File: src/rtl/int_request_unit.sv
// Interrupt request unit: reset sequencing, NMI edge capture and maskable IRQ arbitration.
// Define INTU_NMI_EN to build the NMI synchroniser/pending logic; otherwise NMI_in is ignored.
module int_request_unit #(
  parameter int                   N_IRQ     = 8,
  parameter int                   RST_HOLD  = 4,
  parameter int                   ADDR_BITS = 16,
  parameter logic [ADDR_BITS-1:0] RST_VEC   = 16'hFFFE,
  parameter logic [ADDR_BITS-1:0] NMI_VEC   = 16'hFFFC
) (
  input  logic                 clk,
  input  logic                 rst_n,
  input  logic                 IF,
  input  logic                 GIE,
  input  logic                 INTACK,
  input  logic                 NMI_in,
  input  logic [N_IRQ-1:0]     irq,
  output logic                 rst,
  output logic                 INTREQ,
  output logic [ADDR_BITS-1:0] INTVEC,
  output logic [N_IRQ-1:0]     IRQ_CLR
);

  localparam int IDX_W = (N_IRQ > 1) ? $clog2(N_IRQ) : 1;
  localparam int CNT_W = $clog2(RST_HOLD + 1);

  typedef enum logic [2:0] {
    S_RESET,
    S_RSTWAIT,
    S_IDLE,
    S_ARB,
    S_LOCKED
  } state_t;

  state_t               state_q, state_d;
  logic [CNT_W-1:0]     cnt_q, cnt_d;
  logic                 lock_nmi_q, lock_nmi_d;
  logic [IDX_W-1:0]     lock_idx_q, lock_idx_d;
  logic [ADDR_BITS-1:0] vec_q;

  logic                 nmi_req;
  logic                 nmi_clr;
  logic [N_IRQ-1:0]     irq_qual;
  logic                 irq_any;
  logic [IDX_W-1:0]     irq_idx;
  logic                 any_req;
  logic [ADDR_BITS-1:0] win_vec;

  function automatic logic [ADDR_BITS-1:0] irq_vec(input logic [IDX_W-1:0] idx);
    return NMI_VEC - ADDR_BITS'(2 * (N_IRQ - int'(idx)));
  endfunction

`ifdef INTU_NMI_EN
  logic [2:0] nmi_sync_q;
  logic       nmi_rise;
  logic       nmi_pend_q, nmi_pend_d;

  // Two-flop synchroniser followed by a history flop for rising-edge detection.
  assign nmi_rise   = nmi_sync_q[1] & ~nmi_sync_q[2];
  assign nmi_pend_d = nmi_rise | (nmi_pend_q & ~nmi_clr);
  assign nmi_req    = nmi_pend_q | nmi_rise;

  always_ff @(posedge clk or negedge rst_n) begin
    if (!rst_n) begin
      nmi_sync_q <= '0;
      nmi_pend_q <= 1'b0;
    end else begin
      nmi_sync_q <= {nmi_sync_q[1:0], NMI_in};
      nmi_pend_q <= nmi_pend_d;
    end
  end
`else
  logic unused_nmi;

  assign nmi_req    = 1'b0;
  assign unused_nmi = NMI_in ^ nmi_clr;
`endif

  // Fixed priority: NMI above all, then the highest-numbered qualified irq line.
  always_comb begin
    irq_qual = irq & {N_IRQ{GIE}};
    irq_any  = |irq_qual;
    irq_idx  = '0;
    for (int i = 0; i < N_IRQ; i++) begin
      if (irq_qual[i]) irq_idx = IDX_W'(i);
    end
    any_req = nmi_req | irq_any;
    win_vec = nmi_req ? NMI_VEC : irq_vec(irq_idx);
  end

  always_comb begin
    state_d    = state_q;
    cnt_d      = cnt_q;
    lock_nmi_d = lock_nmi_q;
    lock_idx_d = lock_idx_q;
    nmi_clr    = 1'b0;
    rst        = 1'b0;
    INTREQ     = 1'b0;
    INTVEC     = vec_q;
    IRQ_CLR    = '0;
    case (state_q)
      S_RESET: begin
        rst = 1'b1;
        if (cnt_q == CNT_W'(RST_HOLD - 1)) begin
          state_d = S_RSTWAIT;
          cnt_d   = '0;
        end else begin
          cnt_d = cnt_q + CNT_W'(1);
        end
      end
      S_RSTWAIT: begin
        if (INTACK) state_d = S_IDLE;
      end
      S_IDLE: begin
        if (any_req) begin
          INTVEC  = win_vec;
          state_d = S_ARB;
        end
      end
      S_ARB: begin
        if (!any_req) begin
          state_d = S_IDLE;
        end else begin
          INTREQ = 1'b1;
          INTVEC = win_vec;
          if (IF) begin
            state_d    = S_LOCKED;
            lock_nmi_d = nmi_req;
            lock_idx_d = irq_idx;
          end
        end
      end
      S_LOCKED: begin
        INTREQ = 1'b1;
        if (INTACK) begin
          state_d = S_IDLE;
          if (lock_nmi_q) nmi_clr = 1'b1;
          else            IRQ_CLR = N_IRQ'(1) << lock_idx_q;
        end
      end
      default: state_d = S_RESET;
    endcase
  end

  // vec_q tracks the presented vector so LOCKED holds it and reset restores RST_VEC.
  always_ff @(posedge clk or negedge rst_n) begin
    if (!rst_n) begin
      state_q    <= S_RESET;
      cnt_q      <= '0;
      lock_nmi_q <= 1'b0;
      lock_idx_q <= '0;
      vec_q      <= RST_VEC;
    end else begin
      state_q    <= state_d;
      cnt_q      <= cnt_d;
      lock_nmi_q <= lock_nmi_d;
      lock_idx_q <= lock_idx_d;
      vec_q      <= INTVEC;
    end
  end

endmodule
File: config.mk
export PLATFORM = ihp-sg13g2
export DESIGN_NAME = int_request_unit
export DESIGN_NICKNAME = d
export VERILOG_FILES = /design/src/rtl/int_request_unit.sv
export SDC_FILE = /design/constraint.sdc
export NUM_CORES = 1
export LEC_CHECK = 0
export ABC_AREA = 1
export BUFFER_PORTS_ARGS = -buffer_cell sg13g2_buf_2
export CORE_ASPECT_RATIO = 1.2
export CORE_MARGIN = 17
export CORE_UTILIZATION = 30
export CTS_CLUSTER_DIAMETER = 200
export CTS_CLUSTER_SIZE = 5
export DETAILED_ROUTE_END_ITERATION = 12
export PLACE_DENSITY = 0.57
export RECOVER_POWER = 50
export SLEW_MARGIN = 20
export SYNTH_ARGS = -nofsm -noshare
export SYNTH_HDL_FRONTEND = slang
export SYNTH_SLANG_ARGS = --single-unit
File: constraint.sdc
create_clock -name clk -period 1.4 [get_ports clk]
set_clock_uncertainty 0.05 [all_clocks]
set_input_delay 0.07 -clock clk [delete_from_list [all_inputs] [get_ports clk]]
set_output_delay 0.07 -clock clk [all_outputs]
set_load 0.02 [all_outputs]
File: ihp-sg13g2_excerpts/config.mk
# From ihp-sg13g2/config.mk (excerpt)
# A value set with ?= is a default, which the design's own settings replace.
export DONT_USE_CELLS += \
sg13g2_lgcp_1 \
sg13g2_sighold \
sg13g2_slgcp_1 \
sg13g2_dfrbp_2
export MIN_ROUTING_LAYER    ?= Metal2
export MAX_ROUTING_LAYER    ?= Metal5
File: ihp-sg13g2_excerpts/tech.lef
# From ihp-sg13g2/lef/sg13g2_tech.lef (excerpt)
LAYER Metal2
  TYPE ROUTING ;
  DIRECTION VERTICAL ;
  PITCH 0.48 ;
  WIDTH 0.20 ;
END Metal2
LAYER Metal3
  TYPE ROUTING ;
  DIRECTION HORIZONTAL ;
  PITCH 0.42 ;
  WIDTH 0.20 ;
END Metal3
LAYER Metal4
  TYPE ROUTING ;
  DIRECTION VERTICAL ;
  PITCH 0.48 ;
  WIDTH 0.20 ;
END Metal4
LAYER Metal5
  TYPE ROUTING ;
  DIRECTION HORIZONTAL ;
  PITCH 0.42 ;
  WIDTH 0.20 ;
END Metal5
# From ihp-sg13g2/lef/sg13g2_stdcell.lef (excerpt)
SITE CoreSite
  CLASS CORE ;
  SIZE 0.48 BY 3.78 ;
END CoreSite
File: ihp-sg13g2_excerpts/setRC.tcl
# From ihp-sg13g2/setRC.tcl (excerpt)
# kohm/um and pF/um, for estimates until the routed wires are extracted.
set_layer_rc -layer Metal2 -resistance 2.53519E-03 -capacitance 1.69121E-04
set_layer_rc -layer Metal3 -resistance 1.54329E-03 -capacitance 1.82832E-04
set_layer_rc -layer Metal4 -resistance 6.31424E-04 -capacitance 1.66454E-04
set_layer_rc -layer Metal5 -resistance 6.84051E-04 -capacitance 8.57431E-05
set_wire_rc -signal -resistance 2.07259E-03 -capacitance 1.73072E-04
set_wire_rc -clock -resistance 2.48603E-03 -capacitance 1.44812E-04
File: ihp-sg13g2_excerpts/cells.lib
/* Excerpt of the cell library that the flow read, with its values unchanged. Cells: for some kinds
   of gate, the type with the most instances after synthesis of run 1. Some cells of the worst setup
   path after layout of run 1 are included. Delay tables are given for some arcs of that path.
   Further tables are examples, with their first few index points only. Everything else is left out.
   */
/* ihp-sg13g2/lib/sg13g2_stdcell_typ_1p20V_25C.lib */
library (sg13g2_stdcell_typ_1p20V_25C) {
  delay_model : table_lookup;
  capacitive_load_unit (1,pf);
  leakage_power_unit : "1pW";
  time_unit : "1ns";
  voltage_unit : "1V";
  nom_temperature : 25;
  nom_voltage : 1.2;
  operating_conditions (sg13g2_stdcell_typ_1p20V_25C) {
    process : 1;
    temperature : 25;
    voltage : 1.2;
  }
  power_lut_template (POWER_7x7ds1) {
    variable_1 : input_transition_time;
    variable_2 : total_output_net_capacitance;
  }
  lu_table_template (TIMING_DELAY_7x7ds1) {
    variable_1 : input_net_transition;
    variable_2 : total_output_net_capacitance;
  }
  power_lut_template (passive_POWER_7x1ds1) {
    variable_1 : input_transition_time;
  }
  cell (sg13g2_dfrbpq_1) {
    area : 48.9888;
    cell_leakage_power : 510.516;
    pin (Q) {
      direction : "output";
      function : "IQ";
      timing () {
        related_pin : "CLK";
        timing_sense : non_unate;
        timing_type : rising_edge;
        cell_rise (TIMING_DELAY_7x7ds1) {
          index_1 ("0.0186, 0.0966, 0.174, 0.3294, 0.6408, 1.263, 2.5074");
          index_2 ("0.001, 0.0234, 0.039, 0.0648, 0.108, 0.18, 0.3");
          values ( \
            "0.156312, 0.221556, 0.264872, 0.336742, 0.456284, 0.655461, 0.98727", \
            "0.193883, 0.259702, 0.303134, 0.374646, 0.494267, 0.693571, 1.02603", \
            "0.219552, 0.28525, 0.328671, 0.400172, 0.519756, 0.718981, 1.05283", \
            "0.258003, 0.323679, 0.367198, 0.438686, 0.558207, 0.75734, 1.0894", \
            "0.313349, 0.378983, 0.422406, 0.494019, 0.613563, 0.812697, 1.14462", \
            "0.389671, 0.455303, 0.498808, 0.570266, 0.689911, 0.889149, 1.22102", \
            "0.492522, 0.55849, 0.601935, 0.673454, 0.793027, 0.992345, 1.32417" \
          );
        }
      }
    }
    pin (CLK) {
      direction : "input";
      capacitance : 0.00276968;
      internal_power () {
        rise_power (passive_POWER_7x1ds1) {
          index_1 ("0.0186, 0.0966");
          values ( \
            "0.0110468, 0.0106605" \
          );
        }
      }
    }
    pin (D) {
      direction : "input";
      capacitance : 0.00141962;
    }
    pin (RESET_B) {
      direction : "input";
      capacitance : 0.00508666;
    }
    ff (IQ,IQN) {
      clear : "RESET_B'";
      clocked_on : "CLK";
      next_state : "D";
    }
  }
  cell (sg13g2_inv_1) {
    area : 5.4432;
    cell_leakage_power : 63.0032;
    pin (Y) {
      direction : "output";
      function : "!(A)";
      internal_power () {
        related_pin : "A";
        rise_power (POWER_7x7ds1) {
          index_1 ("0.0186, 0.0966, 0.174");
          index_2 ("0.001, 0.0234");
          values ( \
            "0.00151837, 0.00195253", \
            "0.00151792, 0.00171085", \
            "0.0017014, 0.00165515" \
          );
        }
      }
    }
    pin (A) {
      direction : "input";
      capacitance : 0.00286745;
    }
  }
  cell (sg13g2_nand2_1) {
    area : 7.2576;
    cell_leakage_power : 81.2456;
    pin (Y) {
      direction : "output";
      function : "!(A*B)";
    }
    pin (A) {
      direction : "input";
      capacitance : 0.00288593;
    }
    pin (B) {
      direction : "input";
      capacitance : 0.00297812;
    }
  }
  cell (sg13g2_nor2_2) {
    area : 10.8864;
    pin (Y) {
      direction : "output";
      function : "!(A+B)";
      timing () {
        related_pin : "B";
        timing_sense : negative_unate;
        timing_type : combinational;
        cell_rise (TIMING_DELAY_7x7ds1) {
          index_1 ("0.0186, 0.0966, 0.174, 0.3294, 0.6408, 1.263, 2.5074");
          index_2 ("0.001, 0.0234, 0.039, 0.0648, 0.108, 0.18, 0.3");
          values ( \
            "0.0310609, 0.0993172, 0.144975, 0.219761, 0.344584, 0.552478, 0.899323", \
            "0.0515849, 0.133242, 0.179925, 0.255235, 0.380412, 0.588677, 0.935714", \
            "0.062146, 0.161613, 0.212425, 0.289809, 0.415365, 0.623506, 0.970105", \
            "0.0767924, 0.204997, 0.266687, 0.354271, 0.486423, 0.696637, 1.04305", \
            "0.0960221, 0.26652, 0.346924, 0.456857, 0.612191, 0.839146, 1.19266", \
            "0.121341, 0.34647, 0.454533, 0.599503, 0.797765, 1.07213, 1.46405", \
            "0.153764, 0.45101, 0.594452, 0.790402, 1.05603, 1.41106, 1.90204" \
          );
        }
      }
    }
    pin (A) {
      direction : "input";
      capacitance : 0.00580332;
    }
    pin (B) {
      direction : "input";
      capacitance : 0.00560432;
    }
  }
  cell (sg13g2_o21ai_1) {
    area : 9.072;
    cell_leakage_power : 126.64;
    pin (Y) {
      direction : "output";
      function : "!((A1+A2)*B1)";
    }
    pin (A1) {
      direction : "input";
      capacitance : 0.00337155;
    }
    pin (A2) {
      direction : "input";
      capacitance : 0.0033406;
    }
    pin (B1) {
      direction : "input";
      capacitance : 0.00320963;
    }
  }
}
## Word level (Yosys, flattened, before mapping)

Cells that the tools add are included.

| operators by class | value |
|---|---|
| $add $sub $neg | 3 |
| $mul | 0 |
| div/mod/pow operators | 0 |
| $lt $le $gt $ge | 0 |
| equality and inequality tests | 9 |
| shift-type cells | 1 |
| multiplexer cells | 21 |
| bitwise logic cells | 1 |
| reductions and logical operators | 6 |

Operator list:

| cell | number |
|---|---|
| $mux 3 | 11 |
| $mux 16 | 2 |
| $mux 8 | 2 |
| $pmux 3 s4 | 1 |
| $eq 3x2->1 const B | 3 |
| $and 8x8->8 | 1 |
| $reduce_or 8->1 | 1 |
| $shl 1x3->8 const A | 1 |
| $sub 3x6->7 const A | 1 |
| $sub 4x3->5 const A | 1 |
| $ne 2x2->1 const B | 2 |
| $reduce_and 4->1 | 1 |
| $reduce_or 2->1 | 2 |
| $add 3x1->3 const B | 1 |
| $eq 3x1->1 const B | 1 |
| $eq 3x3->1 const B | 1 |
| $logic_not 3->1 | 1 |
| $mux 1 | 3 |
| $ne 3x3->1 const B | 1 |
| $reduce_and 3->1 | 1 |
| $mux 2 | 1 |
| $ne 2x1->1 const B | 1 |
| $pmux 1 s2 | 1 |

| word-level totals | value |
|---|---|
| register bits | 25 |
| bits in latches | 0 |
| RAM bits | 0 |
| memory bits (read-only) | 0 |
| bits of input ports | 14 |
| output and inout port bits | 26 |
| memories | 0 |

## Logic depth before layout (Yosys ltp)

Gate-level depths: netlist of run 1.

| depth | value |
|---|---|
| word-level depth | 12 |
| gate-level depth with buffers | 10 |
| depth with buffers taken out | 10 |

## Worst setup path before layout of run 1

OpenSTA, ideal clock, no wires.

| timing path | value |
|---|---|
| path kind | register to register |
| start | register state_q[2] |
| end | register state_q[0] |
| library setup time | 0.118 ns |
| arrival | 0.882 ns |
| slack | 0.349 ns |
| stages on the path, launching flop included | 10 |
| buffers on the path | 0 |
| clock period less this slack | 1.051 ns |
| cells stage by stage | dfrbpq_1 nor2_1 inv_1 nor2_1 nand2_1 nand2_1 nor2_1 nand2_1 nand2_1 nand2_1 |

| on the way | value |
|---|---|
| word-level cells in the longest chain between the ends | 4 |
| elaborated cells between the ends (all ways) | 12 |

RTL lines:

| what | RTL line | RTL |
|---|---|---|
| start, declared | 34 | `state_t state_q, state_d;` |
| start signal, assigned | 153 | `state_q <= state_d;` |
| $eq 3x3->1 or $eq 3x1->1 (tied branches) | 100 | `case (state_q)` |
| $reduce_or 2->1 (no line) | - |  |
| $ne 2x1->1 (no line) | - |  |
| $reduce_and 4->1 (no line) | - |  |

Parallel ways exist; a longest one is shown, timed or not.
A chain may end at the register's enable or synchronous reset.

## Worst setup path after layout of run 1

| timing path | value |
|---|---|
| start | register state_q[1] |
| end | output INTVEC[3] |

| on the way | value |
|---|---|
| word-level cells in the longest chain between the ends | 3 |
| elaborated cells between the ends (all ways) | 4 |

RTL lines:

| what | RTL line | RTL |
|---|---|---|
| $eq 3x2->1 | 100 |  |
| $reduce_or 2->1 (no line) (*) | - |  |
| $mux 16 (*) | - |  |
| end, declared | 19 | `output logic [ADDR_BITS-1:0] INTVEC,` |

Every way passes the cells marked *; elsewhere a longest branch is shown, timed or not.

## Use of the excerpt's cells after synthesis of run 1

Instances and area:

| cell type | number | total area (sq um) |
|---|---|---|
| dfrbpq_1 | 25 | 1224.7 |
| inv_1 | 23 | 125.2 |
| nand2_1 | 17 | 123.4 |
| o21ai_1 | 10 | 90.7 |
| nor2_2 | 5 | 54.4 |
| other types (17) | 64 | 653.1 |
| total | 144 | 2271.6 |

## Cell delays on the worst setup path of the routed design of run 1

With extracted wires. A load is pins plus wire; the timer also models wire resistance, so a delay can differ from the table's value at that load.

| start of the path | value |
|---|---|
| path kind | register to output |
| clock arrival at the launching flip-flop | 0.1932 ns |

Arc by arc:

| cell type | arc | edge in and out | input wire delay (ns) | slew at the input (ns) | fanout | output load (pF) | cell delay (ns) | output arrival (ns) |
|---|---|---|---|---|---|---|---|---|
| dfrbpq_1 | CLK -> Q | rise -> rise | 0.0000 | 0.0482 | 3 | 0.0101 | 0.1970 | 0.3902 |
| inv_1 | A -> Y | rise -> fall | 0.0000 | 0.0503 | 4 | 0.0197 | 0.0802 | 0.4705 |
| nor2_2 | B -> Y | fall -> rise | 0.0003 | 0.0723 | 6 | 0.0270 | 0.1332 | 0.6039 |
| nand2_2 | B -> Y | rise -> fall | 0.0003 | 0.1285 | 7 | 0.0315 | 0.1427 | 0.7470 |
| buf_4 | A -> X | fall -> fall | 0.0003 | 0.1131 | 7 | 0.0351 | 0.1290 | 0.8763 |
| nor2_1 | B -> Y | fall -> rise | 0.0007 | 0.0426 | 1 | 0.0073 | 0.0807 | 0.9576 |
| a21oi_2 | B1 -> Y | rise -> fall | 0.0001 | 0.0789 | 2 | 0.0107 | 0.0507 | 1.0084 |
| buf_2 | A -> X | fall -> fall | 0.0000 | 0.0517 | 1 | 0.0252 | 0.1089 | 1.1174 |

| at the end point | value |
|---|---|
| arrival | 1.1178 ns |
| required time | 1.2800 ns |
| slack | 0.1622 ns |

==> results of run 1 <==
[cells by family after synthesis]
| logic type | count (synthesis) |
|---|---|
| flip-flops | 25 |
| buffers and inverters | 35 |
| XOR/XNOR | 2 |
| AND/OR/NAND/NOR | 63 |
| AO/OA/AOI/OAI | 19 |
[layout by cell type, fill, tap and decap left out]
cell / Yosys / routed
a21oi_2: 2 / 2
buf_2: 0 / 38
nor3_2: 1 / 1
nor2b_2: 1 / 1
inv_1: 23 / 26
nor2_2: 5 / 5
nor2b_1: 2 / 2
a21oi_1: 5 / 5
nand3_1: 5 / 5
inv_2: 10 / 10
nor3_1: 8 / 8
dfrbpq_1: 25 / 25
a22oi_1: 2 / 2
o21ai_1: 10 / 10
xor2_1: 1 / 1
nor2_1: 8 / 8
nand2_2: 9 / 6
buf_4: 0 / 6
nand4_1: 1 / 1
buf_1: 0 / 5
nand2b_1: 6 / 6
xnor2_1: 1 / 1
nand2_1: 17 / 20
[layout make-up]
class | count | area [um2] | area share [%]
clock buffers | 5 | 72.6 | 2.71
clock inverters | 3 | 16.3 | 0.610
inverters | 33 | 198 | 7.39
multi-input cells | 84 | 769 | 28.7
flip-flops and latches | 25 | 1220 | 45.8
repair buffers | 44 | 396 | 14.8
[worst max-delay path, stage by stage (launching register included)]
cell	delay (ns)
dfrbpq_1	0.20
inv_1	0.08
nor2_2	0.13
nand2_2	0.14
buf_4	0.13
nor2_1	0.08
a21oi_2	0.05
buf_2	0.11
[stage by stage]
step	utilization, %	area, um2	std cells	worst slack (ns)
CTS	37.7	2690	194	0.144
global placement	36.4	2600	186	0.326
global route	37.5	2680	194	0.0359
finish	37.5	2680	194	0.162
detailed placement	36.4	2600	186	0.329
floorplan	-	2270	144	0.349
[worst paths after layout]
kind | from | end | slack [ns]
worst max-delay path | state_q[1] | INTVEC[3] | 0.16
worst min-delay path | rst_n | cnt_q[1] | 0.11
worst max register to register | state_q[2] | state_q[0] | 0.32
worst min register to register | vec_q[8] | vec_q[8] | 0.22
max in group asynchronous | rst_n | lock_idx_q[1] | 0.88
min in group clk | IF | lock_idx_q[0] | 0.12
[registers in the layout (all words and copies together), names as in the netlist]
signal	cells
vec_q	16
cnt_q	3
lock_idx_q	3
state_q	3
[per-layer routing]
layer   routed length [um]  share of wire [%]  vias to the layer above
Metal4                  85                2.2                        0
Metal1                   -                  -                      558
Metal3                1720                 45                       18
Metal5                   0                  0                        -
Metal2                2050                 53                      406
[power breakdown]
part | total, uW | switching [uW] | internal [uW]
Sequential | 1280 | 73.6 | 1200
Clock | 295 | 156 | 138
Combinational | 666 | 417 | 249
Total | 2240 | 647 | 1590
==> impl_metrics.py, run 1 <==
metrics = {
    "yosys": {
        "synth-main-ff-cell": "dfrbpq_1",
        "synth_comb_area_leader": "simple AND/OR/NAND/NOR gates",
        "yosys_register_bits": 25,
        "yosysSeqAreaShare_pct": 53.9,
        "synth_area_per_cell_um2": 15.8,
        "synth_most_common_cell": "dfrbpq_1",
        "synth_simple_gate_area_share_pct": 24.8,
        "yosys.area_share.xor_xnor_pct": 1.28,
        "yosys_warnings": 1,
        "yosys-mux-area-fraction_pct": 0,
        "syn-instance-count": 144,
        "netlist.area_leader.share_pct": 53.9,
        "syn_area_um2": 2270,
        "ys_types": 22,
        "yosysTopAreaCell": "dfrbpq_1",
        "synth_nets": 158,
        "synth_common_cells": "dfrbpq_1, inv_1, nand2_1, inv_2, o21ai_1",
        "synth_compound_area_share_pct": 8.22,
        "ys_top_cells_by_area": "dfrbpq_1, inv_1, nand2_1, nand2_2, o21ai_1",
    },
    "clock_network": {
        "post-cts-setup-buffers": 0,
        "clk_pin_slew_ns": 0.05,
        "cts_made_buffers": 5,
        "cts_max_path_buffers": 2,
        "cts_tree": "built",
        "htree_levels": 2,
        "cts_sinks": 25,
        "holdBufCountCts": 0,
        "clock_latency_ns": 0.19,
        "ctsResizeCount": 0,
        "cts_root_buf": "buf_4",
    },
    "setup_path": {
        "path_class": "flop to output port",
        "cp-start-kind": "flop",
        "worst_ep_arrival_time_ns": 1.12,
        "crit_required_ns": 1.28,
        "crit_fanout": 7,
        "crit_path_end_kind": "output port",
        "reg2reg_depth": 10,
    },
    "floorplan": {
        "io_pins": 40,
        "fp.dieH_um": 129,
        "start_util_pct": 31.8,
        "num_rows": 24,
        "die_w_um": 113,
        "n_tap_cell": 0,
        "die-area_um2": 14700,
        "core_um2": 7140,
    },
    "global_routing": {
        "grt_pass1_vias": 1011,
        "overflow": 0,
        "grt_pass1_wl_mm": 6.11,
        "grt_max_degree": 9,
        "use_metal4_pct": 0,
        "top_usage_layer": "Metal2",
        "metal3_usage_pct": 6.08,
        "antenna_found_initial": 0,
        "grtUsagemetal2_pct": 10.1,
        "grt_usage_pct": 3.93,
    },
    "sta": {
        "worst_slew_pin_slew_ns": 0.236,
        "finalCriticalPeriod_ns": 1.24,
        "hold_violations": 0,
        "holdWs_ns": 0.109,
        "tns_ns": 0,
        "drv_slew": 0,
        "drv_fanout": 0,
        "timing.slew.headroom_pct": 90.6,
        "rsz0062_at_grt": "false",
        "setup_viol": 0,
        "max_freq_mhz": 808,
        "min_period_over_period_pct": 88.4,
    },
    "pwr": {
        "p_leak_uw": 0.289,
        "p_total_uw": 2240,
        "power_density_nw_per_um2": 836,
        "peakVddDrop_mv": 10.5,
    },
    "drt": {
        "via_per_inst": 5.06,
        "vias": 982,
        "avgRoutedWirePerCell_um": 19.9,
        "drtPass1Iterations": 4,
        "drcViolationCount": 0,
        "antenna_left": 0,
        "wl_mm": 3.86,
        "drtIter0Drc": 31,
    },
    "layout": {
        "antenna_cells": 0,
        "nets": 207,
        "fillers": 472,
        "drive_gt1_share_pct": 35.6,
        "syn_to_final_growth_pct": 17.8,
    },
    "place": {
        "portBuffers": 38,
        "place_hpwl_mm": 3.18,
        "place_congestion": 0.498,
    },
    "flow_run": {
        "cap_violations": 0,
    },
    "outcome": {
        "outcome": "finished, final reports clean",
    },
    "worst_hold_path": {
        "hold_path_class": "input pin to asynchronous set/reset pin",
    },
}
(Power assumes the default switching activity.)
==> run 2, diff against run 1 <==
--- a/config.mk
+++ b/config.mk
@@ -5,7 +5,6 @@
 export SDC_FILE = /design/constraint.sdc
 export NUM_CORES = 1
 export LEC_CHECK = 0
-export ABC_AREA = 1
 export BUFFER_PORTS_ARGS = -buffer_cell sg13g2_buf_2
 export CORE_ASPECT_RATIO = 1.2
 export CORE_MARGIN = 17
@@ -13,9 +12,9 @@
 export CTS_CLUSTER_DIAMETER = 200
 export CTS_CLUSTER_SIZE = 5
 export DETAILED_ROUTE_END_ITERATION = 12
+export GPL_TIMING_DRIVEN = 0
 export PLACE_DENSITY = 0.57
 export RECOVER_POWER = 50
-export SLEW_MARGIN = 20
 export SYNTH_ARGS = -nofsm -noshare
 export SYNTH_HDL_FRONTEND = slang
 export SYNTH_SLANG_ARGS = --single-unit
==> run 2 against run 1 <==
Routed wire length up 15%. Combinational power is 24% lower. Utilization is 2.7 points higher. Clock-buffer cell count did not move. First-iteration DRC count rose by 58%. Sequential power is essentially flat. Design area grew 6.4%. Worst hold slack worse by 0.093 ns.
==> impl_metrics.py, run 2 <==
metrics = {
    "sta": {
        "drv_slew": 0,
        "min_period_over_period_pct": 93.8,
        "hold_violations": 0,
        "finalCriticalPeriod_ns": 1.31,
        "setup_viol": 0,
        "timing.slew.headroom_pct": 89.1,
        "worst_slew_pin_slew_ns": 0.273,
        "max_freq_mhz": 761,
        "holdWs_ns": 0.0158,
        "drv_fanout": 0,
    },
    "floorplan": {
        "die-area_um2": 14500,
        "fp.dieH_um": 128,
        "die_w_um": 113,
        "core_um2": 7100,
        "io_pins": 40,
        "start_util_pct": 31.3,
        "num_rows": 24,
        "n_tap_cell": 0,
    },
    "yosys": {
        "yosysSeqAreaShare_pct": 55.1,
        "yosysTopAreaCell": "dfrbpq_1",
        "netlist.area_leader.share_pct": 55.1,
        "synth-main-ff-cell": "dfrbpq_1",
        "syn-instance-count": 129,
        "synth_common_cells": "dfrbpq_1, nand2_1, nor2_1, inv_1, and2_1",
        "syn_area_um2": 2220,
        "ys_types": 25,
        "synth_nets": 143,
        "ys_top_cells_by_area": "dfrbpq_1, nand2_1, nor2_1, and2_1, a21o_1",
        "yosys_register_bits": 25,
        "synth_most_common_cell": "dfrbpq_1",
        "yosys_warnings": 1,
        "synth_area_per_cell_um2": 17.2,
    },
    "place": {
        "place_congestion": 0.472,
        "place_hpwl_mm": 3.45,
        "portBuffers": 38,
        "dp.cells": 173,
    },
    "setup_path": {
        "rr_endpoint": "vec_q[3]",
        "critPathSlowestCell": "dfrbpq_2",
        "worst_ep_arrival_time_ns": 1.19,
        "path_class": "flop to output port",
        "crit_chain": "nand3b_1, a21o_1, buf_8, buf_8, buf_16, buf_4, and2_2, inv_2, buf_8",
        "reg2reg_from": "state_q[1]",
        "endpoint": "INTVEC[7]",
        "reg2reg_depth": 7,
        "crit_fanout": 8,
        "cpMostUsedCell": "buf_8",
        "crit_start": "state_q[1]",
        "crit_required_ns": 1.28,
        "worst_path_largest_cell_delay_ns": 0.23,
        "reg2reg_slack_ns": 0.33,
        "crit_path_end_kind": "output port",
        "cp-start-kind": "flop",
    },
    "clock_network": {
        "cts_made_buffers": 5,
        "cts_root_buf": "buf_4",
        "cts_sinks": 25,
        "clk_pin_slew_ns": 0.05,
        "cts_tree": "built",
        "htree_levels": 2,
        "clock_latency_ns": 0.19,
        "cts_max_path_buffers": 2,
    },
    "drt": {
        "via_per_inst": 5.64,
        "drtPass1Iterations": 4,
        "avgRoutedWirePerCell_um": 23.9,
        "drcViolationCount": 0,
        "wl_mm": 4.43,
        "wl_metal3_mm": 1.81,
        "drtIter0Drc": 49,
        "antenna_left": 0,
        "wl_metal2_mm": 2.49,
        "vias": 1044,
        "wl_metal4_um": 131,
    },
    "layout": {
        "syn_to_final_growth_pct": 28.1,
        "nets": 198,
        "top_register": "vec_q",
        "final_common_cell": "buf_2",
        "drive_gt1_share_pct": 35.7,
        "final_cell_mix": "buf_2, dfrbpq_1, inv_1, nor2_1, nand2_1",
        "stdcell_count": 185,
        "final_core_util_pct": 40.1,
        "largest_reg_flops": 16,
        "antenna_cells": 0,
    },
    "global_routing": {
        "grt_max_degree": 9,
        "grt_pass1_wl_mm": 6.90,
        "antenna_found_initial": 0,
        "grt_pass1_vias": 1036,
        "grt_usage_pct": 4.47,
        "overflow": 0,
    },
    "flow_run": {
        "cap_violations": 0,
    },
    "worst_hold_path": {
        "hp-start": "INTACK",
        "hold_path_class": "input pin to flop",
    },
    "pwr": {
        "peakVddDrop_mv": 3.72,
        "p_leak_uw": 0.279,
        "power_density_nw_per_um2": 724,
        "p_total_uw": 2060,
    },
    "outcome": {
        "outcome": "finished, final reports clean",
    },
}
run 2: cell types whose count changed after synthesis, sizes merged, moves of 2 or more:
cell,change
nand2,-14
nor3,-3
inv,-17
or2,+3
a21o,+6
mux2,+2
o21ai,-3
nand3b,+2
nand3,-2
nand2b,-4
nor4,+2
and2,+14
run 2: cells by family (layout without fill, tap and decap cells):
group | Yosys count | count (layout) | share of synthesized area (%)
AND/OR/NAND/NOR | 60 | 60 | 24.6
flip-flops | 25 | 25 | 55.1
AO/OA/AOI/OAI | 22 | 22 | 10.0
buffers and inverters | 18 | 74 | 7.42
XOR/XNOR | 2 | 2 | 1.31
multiplexers | 2 | 2 | 1.63
run 2: area by class of cell:
| type | count | area [um2] |
|---|---|---|
| fillers | 460 | 4250 |
| flip-flops and latches | 25 | 1230 |
| multi-input cells | 86 | 853 |
| repair buffers | 48 | 513 |
| inverters | 16 | 96.2 |
| clock buffers | 5 | 72.6 |
| plain buffers | 2 | 68.9 |
| clock inverters | 3 | 16.3 |
run 2: repair_timing:
action,CTS,global route
setup buffers,1,3
pin swaps,0,4
hold buffers,0,0
endpoints found under the setup margin,8,12
gates resized for setup,5,10
cloned,0,0
run 2: worst max-delay path: cells and delay by family (launching register included):
| family | cells | cell delay (ns) |
|---|---|---|
| simple gates | 2 | 0.21 |
| buf+inv | 6 | 0.42 |
| compound gates | 1 | 0.14 |
| flops | 1 | 0.23 |
run 2: per-stage QoR:
stage	setup WS [ns]	area [um2]	TNS (ns)
after floorplan	0.385	2220	0
after global placement	0.310	2570	0
after detailed placement	-0.106	2610	-0.896
after CTS	0.0113	2720	0
after global routing	-0.00169	2850	-0.00247
final	0.0861	2850	0
run 2: power by group:
group / switching (uW) / total (uW) / internal (uW)
Clock: 159 / 298 / 139
Sequential: 87.4 / 1260 / 1170
Combinational: 248 / 505 / 256
run 2: how the worst min path moves through the flow:
stage                             to  cells after the start
after floorplan           state_q[2]                      1
final                     state_q[2]                      2
after CTS                 state_q[2]                      2
after global routing      state_q[2]                      2
after global placement     vec_q[10]                      1
after detailed placement   vec_q[13]                      1
run 2: metal layers:
layer   vias to the layer above  global-route usage (%)  share of wire [%]
Metal1                      550                       -                  -
Metal2                      471                    12.3                 56
Metal3                       23                    6.37                 41
Metal4                        0                       0                3.0
Metal5                        -                       0                  0
==> run 3, diff against run 2 <==
--- a/config.mk
+++ b/config.mk
@@ -7,7 +7,6 @@
 export LEC_CHECK = 0
 export BUFFER_PORTS_ARGS = -buffer_cell sg13g2_buf_2
 export CORE_ASPECT_RATIO = 1.2
-export CORE_MARGIN = 17
 export CORE_UTILIZATION = 30
 export CTS_CLUSTER_DIAMETER = 200
 export CTS_CLUSTER_SIZE = 5
==> run 3 against run 2 <==
Sequential share of layout area is 1.3 points higher. Worst hold slack better by 0.018 ns. Total power is 0.40% lower. Combinational power is 2% higher. Critical path depth stayed put. Final cell count stayed put. Non-clock buffer count stayed put. Routed wire length is 3.3% lower. Register-to-register slack hardly changed. Critical endpoint is now INTVEC[8]. Largest cell class unchanged.
==> impl_metrics.py, run 3 (synthesis gave the netlist of run 2 again) <==
metrics = {
    "outcome": {
        "outcome": "finished, final reports clean",
    },
    "global_routing": {
        "grt_pass1_vias": 1007,
        "grt_pass1_wl_mm": 6.49,
        "overflow": 0,
        "antenna_found_initial": 0,
        "grt_usage_pct": 4.22,
        "grt_max_degree": 9,
    },
    "clock_network": {
        "cts_root_buf": "buf_4",
        "holdBufCountCts": 0,
        "clk_pin_slew_ns": 0.05,
        "cts_tree": "built",
        "cts_sinks": 25,
        "cts_made_buffers": 5,
        "cts_max_path_buffers": 2,
        "htree_levels": 2,
        "clock_latency_ns": 0.19,
    },
    "sta": {
        "worst_slew_pin_slew_ns": 0.283,
        "tns_ns": 0,
        "hold_violations": 0,
        "max_freq_mhz": 761,
        "timing.slew.headroom_pct": 88.7,
        "rsz0062_at_grt": "false",
        "finalCriticalPeriod_ns": 1.31,
        "setup_viol": 0,
        "drv_slew": 0,
        "drv_fanout": 0,
        "min_period_over_period_pct": 93.8,
    },
    "drt": {
        "vias": 1010,
        "avgRoutedWirePerCell_um": 23.1,
        "drcViolationCount": 0,
        "drtIter0Drc": 57,
        "wl_mm": 4.28,
        "antenna_left": 0,
        "drtPass1Iterations": 4,
        "via_per_inst": 5.46,
    },
    "floorplan": {
        "io_pins": 40,
        "num_rows": 24,
        "die_w_um": 114,
        "fp.dieH_um": 129,
        "core_um2": 7100,
        "die-area_um2": 14700,
        "start_util_pct": 31.3,
        "n_tap_cell": 0,
    },
    "layout": {
        "final_common_cell": "buf_2",
        "final_core_util_pct": 38.9,
        "final_area_um2": 2760,
        "nets": 198,
        "antenna_cells": 0,
        "final_cell_mix": "buf_2, dfrbpq_1, inv_1, nor2_1, nand2_1",
        "drive_gt1_share_pct": 34.1,
        "syn_to_final_growth_pct": 24.2,
        "largest_reg_flops": 16,
        "top_register": "vec_q",
    },
    "setup_path": {
        "reg2reg_from": "state_q[2]",
        "crit_fanout": 8,
        "crit_required_ns": 1.28,
        "worst_ep_arrival_time_ns": 1.19,
        "cp-start-kind": "flop",
        "path_class": "flop to output port",
        "crit_path_end_kind": "output port",
        "crit_start": "state_q[2]",
    },
    "pwr": {
        "p_leak_uw": 0.283,
        "internal_power_uw": 1570,
        "power_frac_seq_pct": 60.8,
        "p_sw_uw": 484,
        "netSwitchingFraction_pct": 23.6,
        "power_density_nw_per_um2": 743,
        "peakVddDrop_mv": 2.89,
        "comb_power_share_pct": 25.1,
        "p_clk_share_pct": 14.1,
    },
    "flow_run": {
        "cap_violations": 0,
    },
    "place": {
        "placed_cell_area_um2": 2610,
        "place_hpwl_mm": 3.42,
        "place_congestion": 0.475,
        "portBuffers": 38,
    },
    "worst_hold_path": {
        "hp-start": "INTACK",
        "hold_path_class": "input pin to flop",
    },
}
==> run 3: worst paths after layout <==
| kind | end | slack (ns) | depth (start not counted) |
|---|---|---|---|
| max in group asynchronous | vec_q[7] | 0.61 | 4 |
| setup / recovery | INTVEC[8] | 0.09 | 9 |
| setup reg to reg | vec_q[3] | 0.33 | 7 |
| hold reg to reg | vec_q[12] | 0.22 | 1 |
| min in group asynchronous | vec_q[1] | 0.13 | 2 |
| hold / removal | state_q[2] | 0.03 | 2 |
==> run 3: timing repair <==
action	in CTS	in global routing
setup buffers	0	4
endpoints found under the hold margin	0	0
setup endpoints to repair	7	8
pin swaps	0	0
gates resized for setup	5	3
==> run 3: critical path, stage by stage, from the launching register on <==
cell and delay, ns:
dfrbpq_2 0.20, nand3b_1 0.13, a21o_1 0.15, buf_8 0.08, buf_8 0.08, buf_16 0.07
buf_4 0.08, and2_2 0.09, inv_2 0.02, buf_2 0.09
==> run 3: final cells by class <==
class | count | area (um2)
fill | 457 | 4330
timing repair buffer | 48 | 439
buffer | 2 | 68.9
sequential | 25 | 1230
multi-input combinational | 86 | 842
clock inverter | 3 | 16.3
inverter | 16 | 96.2
clock buffer | 5 | 72.6
==> run 3: metal layers <==
layer	wire (um)	global-route usage (%)	up-vias
Metal5	0	0	-
Metal4	120	0	0
Metal3	1740	6.20	24
Metal2	2420	11.3	436
Metal1	-	-	550
==> run 3: stage by stage <==
stage                     total power (uW)  hold slack (ns)  cells  setup WS (ns)
final                                 2050           0.0338    185         0.0862
after global routing                  2160           0.0259    185        0.00146
after CTS                             2040           0.0214    181        0.00954
after detailed placement              1730            0.213    173        -0.0920
after global placement                1710            0.214    167          0.326
after floorplan                       1570            0.101    129          0.385
==> run 3: power by group through the flow <==
stage	logic (uW)	clock network [uW]	registers, uW
after floorplan	331	0	1240
after global placement	452	0	1260
after CTS	484	301	1250
final	515	290	1250
after detailed placement	471	0	1260
after global routing	571	330	1260
